[config.mk]
export PLATFORM = ihp-sg13g2
export DESIGN_NAME = mem_port_arbiter
export DESIGN_NICKNAME = d
export VERILOG_FILES = /design/src/rtl/mem_port_arbiter.sv
export SDC_FILE = /design/constraint.sdc
export NUM_CORES = 1
export LEC_CHECK = 0
export BUFFER_PORTS_ARGS = -buffer_cell sg13g2_buf_2
export CORE_ASPECT_RATIO = 0.9
export CORE_MARGIN = 20
export CORE_UTILIZATION = 52
export CTS_BUF_LIST = sg13g2_buf_4
export CTS_CLUSTER_SIZE = 7
export DETAILED_ROUTE_END_ITERATION = 8
export PLACE_DENSITY = 0.87
export SYNTH_ARGS = -nofsm -noshare
export SYNTH_HDL_FRONTEND = slang
export SYNTH_SLANG_ARGS = --single-unit
[constraint.sdc]
create_clock -name clk -period 3 [get_ports clk]
set_input_delay 0.6 -clock clk [delete_from_list [all_inputs] [get_ports clk]]
set_output_delay 0.6 -clock clk [all_outputs]
set_load 0.02 [all_outputs]
[src/rtl/mem_port_arbiter.sv]
// Arbiter sharing one memory port between fetch and data access, in-order tags.
// MEM_ARB_PERF_EN adds grant/kill/conflict performance counters.
module mem_port_arbiter #(
  parameter int XLEN            = 32,
  parameter int MAX_OUTSTANDING = 4,
  parameter int STARVE_LIMIT    = 8
) (
  input  logic              clk,
  input  logic              reset,
  input  logic              if_req_valid,
  input  logic [XLEN-1:0]   if_req_addr,
  output logic              if_req_ready,
  input  logic              if_flush,
  output logic              if_rsp_valid,
  output logic [XLEN-1:0]   if_rsp_data,
  input  logic              dm_req_valid,
  input  logic [XLEN-1:0]   dm_req_addr,
  input  logic              dm_req_we,
  input  logic [XLEN-1:0]   dm_req_wdata,
  input  logic [XLEN/8-1:0] dm_req_be,
  output logic              dm_req_ready,
  output logic              dm_rsp_valid,
  output logic [XLEN-1:0]   dm_rsp_data,
  output logic              mem_req_valid,
  input  logic              mem_req_ready,
  output logic [XLEN-1:0]   mem_req_addr,
  output logic              mem_req_we,
  output logic [XLEN-1:0]   mem_req_wdata,
  output logic [XLEN/8-1:0] mem_req_be,
  input  logic              mem_rsp_valid,
  input  logic [XLEN-1:0]   mem_rsp_data,
`ifdef MEM_ARB_PERF_EN
  output logic [31:0]       perf_if_grants,
  output logic [31:0]       perf_dm_grants,
  output logic [31:0]       perf_killed,
  output logic [31:0]       perf_conflicts,
`endif
  output logic              busy
);

  localparam int AW = $clog2(MAX_OUTSTANDING);
  localparam int CW = AW + 1;
  localparam int SW = $clog2(STARVE_LIMIT + 1);

  logic [MAX_OUTSTANDING-1:0] q_id;
  logic [MAX_OUTSTANDING-1:0] q_kill;
  logic [MAX_OUTSTANDING-1:0] q_st;
  logic [AW-1:0]              wptr;
  logic [AW-1:0]              rptr;
  logic [CW-1:0]              count;
  logic [SW-1:0]              starve_cnt;

  logic full;
  logic empty;
  logic dm_win;
  logic if_win;
  logic accept;
  logic push;
  logic pop;
  logic head_id;
  logic head_kill;
  logic if_acc;

  assign full  = (count == CW'(MAX_OUTSTANDING));
  assign empty = (count == '0);

  // With fetch idle, a saturated starve count must not block data.
  assign dm_win = dm_req_valid &
                  (!if_req_valid ||
                   (starve_cnt < SW'(STARVE_LIMIT)));
  assign if_win = !dm_win & if_req_valid;

  assign mem_req_valid = (dm_req_valid | if_req_valid) &
                         !full & !reset;
  assign mem_req_addr  = dm_win ? dm_req_addr : if_req_addr;
  assign mem_req_we    = dm_win & dm_req_we;
  assign mem_req_wdata = dm_win ? dm_req_wdata : '0;
  assign mem_req_be    = dm_win ? dm_req_be : '1;

  assign accept       = mem_req_valid & mem_req_ready;
  assign if_req_ready = accept & if_win;
  assign dm_req_ready = accept & dm_win;
  assign if_acc       = if_req_ready;

  assign push      = accept;
  assign pop       = mem_rsp_valid & !empty;
  assign head_id   = q_id[rptr];
  assign head_kill = q_kill[rptr] | if_flush;

  assign busy = !empty;

  // Tag storage; a same-cycle push overrides the flush mark on its slot.
  always_ff @(posedge clk) begin
    for (int i = 0; i < MAX_OUTSTANDING; i++) begin
      if (if_flush && !q_id[i])
        q_kill[i] <= 1'b1;
    end
    if (push) begin
      q_id[wptr]   <= dm_win;
      q_kill[wptr] <= 1'b0;
      q_st[wptr]   <= dm_win & dm_req_we;
    end
  end

  always_ff @(posedge clk) begin
    if (reset) begin
      wptr         <= '0;
      rptr         <= '0;
      count        <= '0;
      starve_cnt   <= '0;
      if_rsp_valid <= 1'b0;
      if_rsp_data  <= '0;
      dm_rsp_valid <= 1'b0;
      dm_rsp_data  <= '0;
    end else begin
      if (push)
        wptr <= wptr + AW'(1);
      if (pop)
        rptr <= rptr + AW'(1);
      count <= count + CW'(push) - CW'(pop);

      if (if_req_valid && !if_acc) begin
        if (starve_cnt < SW'(STARVE_LIMIT))
          starve_cnt <= starve_cnt + SW'(1);
      end else begin
        starve_cnt <= '0;
      end

      if_rsp_valid <= pop & !head_id & !head_kill;
      if (pop && !head_id && !head_kill)
        if_rsp_data <= mem_rsp_data;

      dm_rsp_valid <= pop & head_id;
      if (pop && head_id)
        dm_rsp_data <= q_st[rptr] ? '0 : mem_rsp_data;
    end
  end

`ifdef MEM_ARB_PERF_EN
  always_ff @(posedge clk) begin
    if (reset) begin
      perf_if_grants <= '0;
      perf_dm_grants <= '0;
      perf_killed    <= '0;
      perf_conflicts <= '0;
    end else begin
      if (if_acc)
        perf_if_grants <= perf_if_grants + 32'd1;
      if (dm_req_ready)
        perf_dm_grants <= perf_dm_grants + 32'd1;
      if (pop && !head_id && head_kill)
        perf_killed <= perf_killed + 32'd1;
      if (if_req_valid && dm_req_valid)
        perf_conflicts <= perf_conflicts + 32'd1;
    end
  end
`endif

endmodule

; ---- Yosys cells after proc, flatten, opt, wreduce, memory -nomap -nowiden
; Cells that the tools add are included.
[word_totals]
reg_bits = 89
latchBits = 0
ramBits = 0
rom_bits = 0
output_inout_bits = 139
word_cells = 81
memories = 0
[op_classes]
addsub = 5
mul = 0
n_div = 0
n_lt_le_gt_ge = 4
n_eq_ne = 1
shift = 0
mux = 19
n_bitwise = 17
reduce_logical = 24
[op_table]
columns = cell, count
row1 = $mux 32, 3
row2 = $and 1x1->1, 12
row3 = $logic_not 1->1, 12
row4 = $logic_and 1x1->1, 9
row5 = $bwmux 4, 2
row6 = $mux 1, 8
row7 = $mux 4, 2
row8 = $bmux 1 s2, 3
row9 = $lt 2x3->1 const B, 2
row10 = $add 2x1->2 const B, 2
row11 = $add 4x1->4 const B, 1
row12 = $and 4x4->4, 1
row13 = $lt 4x4->1 const B, 1
row14 = $not 4->4, 1
row15 = $add 3x1->3, 1
row16 = $eq 3x3->1 const B, 1
row17 = $logic_not 3->1, 1
row18 = $sub 3x1->3, 1
row19 = $demux 1 s2, 1
row20 = $ge 2x1->1 const B, 1
row21 = $or 1x1->1, 2
row22 = $reduce_or 2->1, 1
row23 = $logic_or 1x1->1, 1
row24 = $not 1->1, 1

; ---- Depth between registers and ports, before layout
; Gate-level depths: netlist (run 1).
[depth]
depth_word = 10
depth_mapped = 8
mapped_depth_nobuf = 5

; ---- Worst setup path before layout (run 1)
; Ideal clock, no wire load.
[synth_timing]
path_type = input port to output port
start = in dm_req_valid
end = out mem_req_addr[13]
arrival_ns = 1.359
slack_ns = 1.041
stages = 5
path_buffers = 2
cell_sequence = inv_1 -> a21oi_1 -> buf_2 -> buf_1 -> mux2_1
[synth_between]
elab_chain_cells = 2
[synth_rtl]
columns = element, line
row1 = "start, declared", 16  ; input logic dm_req_valid,
row2 = $and 1x1->1, 68  ; assign dm_win = dm_req_valid &
row3 = $mux 32, 75  ; assign mem_req_addr = dm_win ? dm_req_addr : if_req_addr;
row4 = "end, declared", 26  ; output logic [XLEN-1:0] mem_req_addr,
; No other way between the ends.

; ---- Worst setup path in the final report (run 1)
[layout_timing]
start = in dm_req_valid
end = out mem_req_addr[8]
; Same word-level chain as after synthesis.

==> results of run 1 <==
## sequential cells by signal, indices dropped and copies added, names as in the netlist
name / flops
dm_rsp_data: 32
if_rsp_data: 32
q_id: 4
q_kill: 4
q_st: 4
starve_cnt: 4
count: 3
rptr: 2
wptr: 2
dm_rsp_valid: 1
if_rsp_valid: 1
## worst reg2reg max path: cells and delay by family (launching register included)
kind / cells / stage delay, ns
multiplexers: 1 / 0.33
AO/OA/AOI/OAI: 1 / 0.06
AND/OR/NAND/NOR: 2 / 0.49
buffers and inverters: 2 / 0.43
flip-flops: 1 / 0.32
## worst paths after layout
kind,from,end,slack (ns),cells after the start
max reg2reg,rptr[0],if_rsp_data[6],1.25,6
min reg2reg,dm_rsp_data[24],dm_rsp_data[24],0.30,2
max,dm_req_valid,mem_req_addr[8],0.79,8
min,dm_rsp_data[24],dm_rsp_data[24],0.30,2
## power groups by stage
| stage | Combinational (W) | Clock (W) | Sequential [W] |
|---|---|---|---|
| 2_1_floorplan | 0.000323 | 0 | 0.00178 |
| 5_1_grt | 0.000584 | 0.000527 | 0.00176 |
| 3_3_place_gp | 0.000519 | 0 | 0.00177 |
| 3_5_place_dp | 0.000535 | 0 | 0.00177 |
| 4_1_cts | 0.000540 | 0.000486 | 0.00175 |
| 6_report | 0.000541 | 0.000476 | 0.00175 |
## cell families (layout without fill, tap and decap cells)
logic type / Yosys count / after routing / share of synthesized area, %
AO/OA/AOI/OAI: 75 / 75 / 10.1
flip-flops: 89 / 89 / 51.2
multiplexers: 45 / 45 / 10.1
other: 1 / 89 / 0.0853
XOR/XNOR: 8 / 8 / 1.36
AND/OR/NAND/NOR: 209 / 209 / 21.5
buffers and inverters: 53 / 357 / 5.61
## through the flow
step	utilization [%]	area (um2)
floorplan	-	9150
global placement	73.6	11600
detailed placement	73.6	11600
CTS	75.4	11900
global route	75.4	11900
finish	75.4	11900
## routing by layer
layer	vias to the layer above	part of all wire, %
Metal1	2354	-
Metal2	2074	53
Metal3	163	43
Metal4	5	3.5
Metal5	-	0.094
## cell usage in the layout (no fill, tap or decap), types with 15 or more instances in the layout
| master | count |
|---|---|
| dfrbpq_1 | 89 |
| nand3_1 | 38 |
| inv_1 | 16 |
| a21oi_1 | 38 |
| tiehi | 89 |
| buf_2 | 280 |
| buf_1 | 43 |
| nand2_1 | 67 |
| buf_4 | 18 |
| nor2_1 | 15 |
| mux2_1 | 43 |
| a21oi_2 | 30 |
| and2_1 | 38 |
| nand2_2 | 31 |
## final cells by class
cell class | count | area share (%)
Clock buffer | 17 | 2.08
Clock inverter | 7 | 0.321
Inverter | 9 | 0.413
Multi-Input combinational cell | 337 | 30.9
Sequential cell | 89 | 36.7
Tie cell | 89 | 5.44
Timing Repair Buffer | 324 | 24.2
==> results_dict.tcl, run 1 <==
set metrics [dict create \
    metal2Wirelength_mm 12.9 \
    drt-total-wl_mm 24.4 \
    rsz0062_at_grt "false" \
    dpl_worst_slack_ns 0.794 \
    syn_area_um2 8510 \
    fin_crit_sh_pct 73.6 \
    hold_ws_ns 0.297 \
    insertion_delay_ns 0.29 \
    htreeDepth 4 \
    worst_slack_ns 0.793 \
    netlist.area_leader.share_pct 51.2 \
    fillers 704 \
    antenna_found_initial 0 \
    stdcell_count 872 \
    slew_headroom_pct 81.1 \
    power.total_w 0.00277 \
    cts_setup_buffers 0 \
    setup_tns_ns 0 \
    viasPerCell 5.27 \
    cts_root_buf "buf_4" \
    die_area_um2 28200 \
    wl_per_cell_um 27.9 \
    synth.yosys.warnings 1 \
    via_count 4596 \
    cap_violations 0 \
    dpl.hpwl_mm 21.0 \
    io_pins 279 \
    dr_wl_metal3_mm 10.6 \
    violations "fanout limit" \
    drt-initial-drc-count 206 \
    path_clk_slew_ns 0.05 \
    p_int_w 0.00216 \
    seq_power_share_pct 63.3 \
    crit_path_end_kind "output port" \
    drt_pass1_iterations 4 \
    arrival_ns 1.61 \
    die_h_um 161 \
    switching_share_pct 21.9 \
    multi_input_area_um2 3660 \
    synthTopCellsByArea "dfrbpq_1, mux2_1, nand2_1, a21oi_2, a21oi_1" \
    gr-usage-all-layers_pct 11.5 \
    final-setup-viol-count 0 \
    p_sw_w 0.000607 \
    die_x_um 175 \
    io_buffers 278 \
    cts_tree "built" \
    critPathMaxFanout 8 \
    fmax_mhz 453 \
    crit_required_ns 2.40 \
    gr-usage-metal3_pct 17.6 \
    period_minus_slack_ns 2.21 \
    comb_power_share_pct 19.5 \
    cp_cell_sequence "buf_2 > inv_1 > a21oi_1 > buf_4 > buf_1 > buf_1 > mux2_1 > buf_2" \
    final_hold_viol_count 0 \
    slowest_delay_ns 0.20 \
    grt_max_degree 17 \
    grt-ovfl-total 0 \
    peakVddDrop_mv 6.65 \
    cts_buffer_depth 2 \
    nNetsFinal 1007 \
    placementRows 31 \
    critPathBufInv 6 \
    core_um2 15700 \
    ant_nets 0 \
    grt_pass1_vias 4751 \
    synth_top_flop_cell "dfrbpq_1" \
    finalMaxSlewViolations 0 \
    synthDistinctLibCells 29 \
    grt_use_metal4_pct 0.145 \
    synth_common_cells "dfrbpq_1, nand2_1, mux2_1" \
    gp_congestion 0.691 \
    area_growth_syn_to_layout_pct 39.5 \
    ys_seq_area_share_pct 51.2 \
    drv_fanout 1 \
    avgSynthCellArea_um2 17.7 \
    grt.busiest_layer "Metal2" \
    grt_pass1_wl_mm 35.7 \
    status "finished, violations left" \
    synth.most_common_cell "dfrbpq_1" \
    cts.repair.resized 0 \
    n_tap_cell 0 \
    start_util_pct 54.0 \
    ys_ff_latch 89 \
    power_frac_clock_pct 17.2 \
    cts_hold_buf 0 \
    yosys.area.top_type "dfrbpq_1" \
    antenna_cells 0 \
    crit_path_top_delay_cell "mux2_1" \
    remaining_drc_errors 0 \
    drive_gt1_share_pct 41.3 \
    regArea_um2 4360 \
    startpoint_type "primary input" \
    worst_pin_slew_ns 0.475 \
    p_leak_nw 318 \
    grt_util_metal2_pct 29.6 \
    cp_top_family "buffers and inverters" \
    power_density_nw_per_um2 233 \
    worst_clock_skew_ns 0.00760 \
    cts_made_buffers 17 \
    numPlacedInstances 848 \
    hold_class "flip-flop to flip-flop" \
    clock_sinks 89 \
    synthCells 480 \
    critPathKind "primary input to output port" \
    dr_wl_metal4_um 851 \
]
No activity file was read; power rests on OpenSTA's default activity.
==> run 2: changes to the inputs <==
Settings changed: CORE_UTILIZATION 52 to 48, PLACE_DENSITY 0.87 to 0.81.
Clock period 3 ns to 2.3 ns, I/O delays scaled along.
==> results_dict.tcl, run 2 (synthesis gave the netlist of run 1 again) <==
set metrics [dict create \
    r2r_start "rptr[0]" \
    htreeDepth 4 \
    fillers 807 \
    critPathMaxFanout 8 \
    seq_power_share_pct 63.2 \
    setup_tns_ns 0 \
    drt-initial-drc-count 206 \
    nNetsFinal 1006 \
    power_density_nw_per_um2 305 \
    slew_headroom_pct 81.8 \
    crit_path_end_kind "output port" \
    period_minus_slack_ns 1.83 \
    insertion_delay_ns 0.28 \
    area_growth_syn_to_layout_pct 39.4 \
    r2r_setup_slack_ns 0.67 \
    dpl.hpwl_mm 20.7 \
    wl_per_cell_um 27.5 \
    violations "fanout limit" \
    fmax_mhz 548 \
    cts_setup_buffers 0 \
    arrival_ns 1.37 \
    drv_fanout 1 \
    comb_power_share_pct 19.6 \
    io_pins 279 \
    ff2ff_path_depth 5 \
    cts_tree "built" \
    placementRows 32 \
    drt_pass1_iterations 4 \
    gr-usage-all-layers_pct 10.5 \
    antenna_found_initial 0 \
    via_count 4523 \
    power_frac_clock_pct 17.2 \
    clock_sinks 89 \
    cts_hold_buf 0 \
    finalMaxSlewViolations 0 \
    grt_max_degree 17 \
    worst_slack_ns 0.474 \
    multi_input_area_um2 3660 \
    finish.utilization_pct 70.0 \
    die_area_um2 30000 \
    fin_crit_sh_pct 79.4 \
    die_h_um 166 \
    hold_class "flip-flop to flip-flop" \
    startpoint_type "primary input" \
    p_sw_w 0.000794 \
    viasPerCell 5.19 \
    layout_commonest_cell "buf_2" \
    cts_root_buf "buf_4" \
    io_buffers 278 \
    p_int_w 0.00282 \
    core_um2 17000 \
    path_clk_slew_ns 0.04 \
    crit_required_ns 1.84 \
    final_hold_viol_count 0 \
    drive_gt1_share_pct 41.6 \
    regArea_um2 4360 \
    antenna_cells 0 \
    grt_pass1_wl_mm 35.6 \
    switching_share_pct 22.0 \
    dpl_worst_slack_ns 0.478 \
    final-setup-viol-count 0 \
    worst_pin_slew_ns 0.456 \
    peakVddDrop_mv 2.83 \
    drt-total-wl_mm 24.0 \
    r2r-end "if_rsp_data[3]" \
    hp-start "dm_rsp_data[31]" \
    cts.repair.resized 0 \
    grt-ovfl-total 0 \
    remaining_drc_errors 0 \
    start_util_pct 50.2 \
    critPathKind "primary input to output port" \
    cts_buffer_depth 2 \
    cts_made_buffers 17 \
    ant_nets 0 \
    hold_depth 2 \
    grt_pass1_vias 4643 \
    cap_violations 0 \
    worst_clock_skew_ns 0.00553 \
    p_leak_nw 393 \
    top_regs "dm_rsp_data (32), if_rsp_data (32)" \
    most-common-layout-cells "buf_2, dfrbpq_1, tiehi" \
    status "finished, violations left" \
    gp_congestion 0.668 \
    n_tap_cell 0 \
    whs_endpoint "dm_rsp_data[31]" \
    die_x_um 180 \
    rsz0062_at_grt "false" \
]
run 2: changes by cell type in the layout (fill, tap and decap cells not counted), sizes merged:
| cell | delta |
|---|---|
| buf | -1 |
run 2: per-stage QoR:
step,std cells,hold WS [ns],power [W],cell area [um2]
floorplan,568,0.261,0.00275,9150
global placement,847,0.280,0.00299,11600
detailed placement,847,0.286,0.00301,11600
CTS,871,0.299,0.00363,11900
global route,871,0.315,0.00374,11900
finish,871,0.298,0.00361,11900
run 2: final cells by class:
type	instances	share of cell area (%)
Clock buffer	17	2.08
Timing Repair Buffer	323	24.1
Sequential cell	89	36.8
Multi-Input combinational cell	337	30.9
Tie cell	89	5.45
Clock inverter	7	0.321
Inverter	9	0.413
run 2: how the worst max path moves through the flow:
stage / slack [ns] / startpoint / depth (start not counted) / end
6_report: 0.47 / dm_req_valid / 7 / mem_req_addr[23]
5_1_grt: 0.40 / count[0] / 5 / dm_req_ready
4_1_cts: 0.48 / dm_req_valid / 7 / mem_req_addr[28]
3_5_place_dp: 0.48 / dm_req_valid / 7 / mem_req_addr[28]
3_3_place_gp: 0.50 / dm_req_valid / 7 / mem_req_addr[29]
2_1_floorplan: 0.62 / dm_req_valid / 5 / mem_req_addr[13]
run 2: per-layer routing:
layer,global-route usage (%),wire [um],share of wire [%]
Metal2,26.9,12800,54
Metal3,16.3,10700,44
Metal4,0.149,499,2.1
Metal5,0,0,0
run 2: power by group through the flow:
stage | clock network [W] | registers (W) | logic, W
6_report | 0.000622 | 0.00228 | 0.000707
5_1_grt | 0.000690 | 0.00229 | 0.000759
4_1_cts | 0.000639 | 0.00228 | 0.000704
3_5_place_dp | 0 | 0.00231 | 0.000700
2_1_floorplan | 0 | 0.00233 | 0.000422
3_3_place_gp | 0 | 0.00231 | 0.000682
run 2: worst max-delay path, stage by stage:
cell	delay, ns
buf_2	0.05
inv_1	0.04
a21oi_1	0.16
buf_1	0.18
buf_2	0.18
mux2_1	0.19
buf_2	0.10
==> run 3: changes to the inputs <==
Clock period 2.3 ns to 1.91 ns, I/O delays scaled along.
==> results_dict.tcl, run 3 (synthesis gave the netlist of run 1 again) <==
set metrics [dict create \
    slowest_delay_ns 0.28 \
    dr_wl_metal4_um 359 \
    critPathBufInv 1 \
    status "finished, violations left" \
    crit_path_end_kind "output port" \
    fin_crit_sh_pct 90.5 \
    cap_violations 0 \
    critPathMaxFanout 6 \
    p_sw_w 0.000954 \
    cts_root_buf "buf_4" \
    critPathKind "flip-flop to output port" \
    io_buffers 278 \
    cts_tree "built" \
    layout_commonest_cell "buf_2" \
    most-common-layout-cells "buf_2, dfrbpq_1, tiehi" \
    peakVddDrop_mv 5.48 \
    area_growth_syn_to_layout_pct 40.5 \
    p_leak_nw 387 \
    drt-total-wl_mm 24.5 \
    design_area_um2 12000 \
    drv_fanout 1 \
    dpl.hpwl_mm 21.2 \
    finalMaxSlewViolations 0 \
    cts_setup_buffers 0 \
    wl_per_cell_um 27.9 \
    arrival_ns 1.35 \
    r2r_setup_slack_ns 0.41 \
    post_dp_cell_area_um2 11700 \
    p_int_w 0.00341 \
    cts_hold_buf 0 \
    crit_path_frequent_cell "and2_1" \
    die_area_um2 30000 \
    worst_clock_skew_ns 0.00476 \
    crit_path_top_delay_cell "a221oi_1" \
    drt_pass1_iterations 4 \
    die_h_um 166 \
    gr-usage-all-layers_pct 10.8 \
    fmax_mhz 579 \
    start_util_pct 50.2 \
    power_frac_clock_pct 17.1 \
    insertion_delay_ns 0.29 \
    drive_gt1_share_pct 42.0 \
    power.total_w 0.00436 \
    finish.utilization_pct 70.5 \
    cp_cell_sequence "nor2_1 > a221oi_1 > and2_1 > and2_1 > buf_2" \
    cts.repair.resized 0 \
    path_clk_slew_ns 0.05 \
    switching_share_pct 21.9 \
    die_x_um 180 \
    placementRows 32 \
    cp_top_family "simple AND/OR/NAND/NOR gates" \
    ant_nets 0 \
    comb_power_share_pct 19.8 \
    n_tap_cell 0 \
    final_hold_viol_count 0 \
    dr_wl_metal3_mm 10.7 \
    grt_max_degree 17 \
    htreeDepth 4 \
    setup_tns_ns 0 \
    drt-initial-drc-count 175 \
    seq_power_share_pct 63.1 \
    antenna_found_initial 0 \
    cts_buffer_depth 2 \
    crit_required_ns 1.53 \
    grt-ovfl-total 0 \
    violations "fanout limit" \
    nNetsFinal 1011 \
    antenna_cells 0 \
    top_regs "dm_rsp_data (32), if_rsp_data (32)" \
    io_pins 279 \
    numPlacedInstances 852 \
    stdcell_count 876 \
    final-setup-viol-count 0 \
    slew_headroom_pct 86.2 \
    grt_pass1_vias 4816 \
    core_um2 17000 \
    period_minus_slack_ns 1.73 \
    gp_congestion 0.675 \
    via_count 4624 \
    rsz0062_at_grt "false" \
    cts_made_buffers 17 \
    remaining_drc_errors 0 \
    hold_class "primary input to flip-flop" \
    viasPerCell 5.28 \
    worst_pin_slew_ns 0.345 \
    power_density_nw_per_um2 365 \
    startpoint_type "flip-flop" \
    clock_sinks 89 \
    metal2Wirelength_mm 13.4 \
    grt_pass1_wl_mm 36.5 \
]
==> run 3: changes by cell type in the layout (fill, tap and decap cells not counted), sizes merged <==
cell and delta:
buf +5
==> run 3: final timing paths <==
path | depth (start not counted) | startpoint | to
worst max-delay path | 5 | count[0] | dm_req_ready
worst min-delay path | 3 | mem_rsp_data[1] | if_rsp_data[1]
worst max register to register | 6 | rptr[0] | if_rsp_data[31]
worst min register to register | 2 | dm_rsp_data[5] | dm_rsp_data[5]
==> run 3: per-stage QoR <==
stage	hold WS, ns	worst slack (ns)
finish	0.259	0.182
global route	0.227	0.0427
CTS	0.247	0.170
detailed placement	0.291	0.236
global placement	0.284	0.287
floorplan	0.261	0.387
==> run 3: routing by layer <==
layer   share of wire [%]  track usage, %
Metal2                 55            27.8
Metal3                 44            16.8
Metal4                1.5               0
Metal5                  0               0
==> run 3: power groups by stage <==
stage | Combinational, W | Clock, W | Sequential, W
after floorplan | 0.000508 | 0 | 0.00280
after global placement | 0.000834 | 0 | 0.00278
after detailed placement | 0.000858 | 0 | 0.00279
after CTS | 0.000862 | 0.000762 | 0.00275
after global routing | 0.000936 | 0.000824 | 0.00276
final | 0.000865 | 0.000745 | 0.00275
==> run 3: layout make-up <==
class                           instances  area (um2)
Timing Repair Buffer                  328        2950
Fill cell                             815        5000
Tie cell                               89         646
Multi-Input combinational cell        337        3660
Clock inverter                          7        38.1
Clock buffer                           17         247
Sequential cell                        89        4360
Inverter                                9        49.0
==> run 3: worst reg2reg max path, delay by kind of cell, from the launching register on <==
family	cells	stage delay, ns
AND/OR/NAND/NOR	2	0.31
AO/OA/AOI/OAI	1	0.07
multiplexers	1	0.33
flip-flops	1	0.30
buffers and inverters	2	0.36
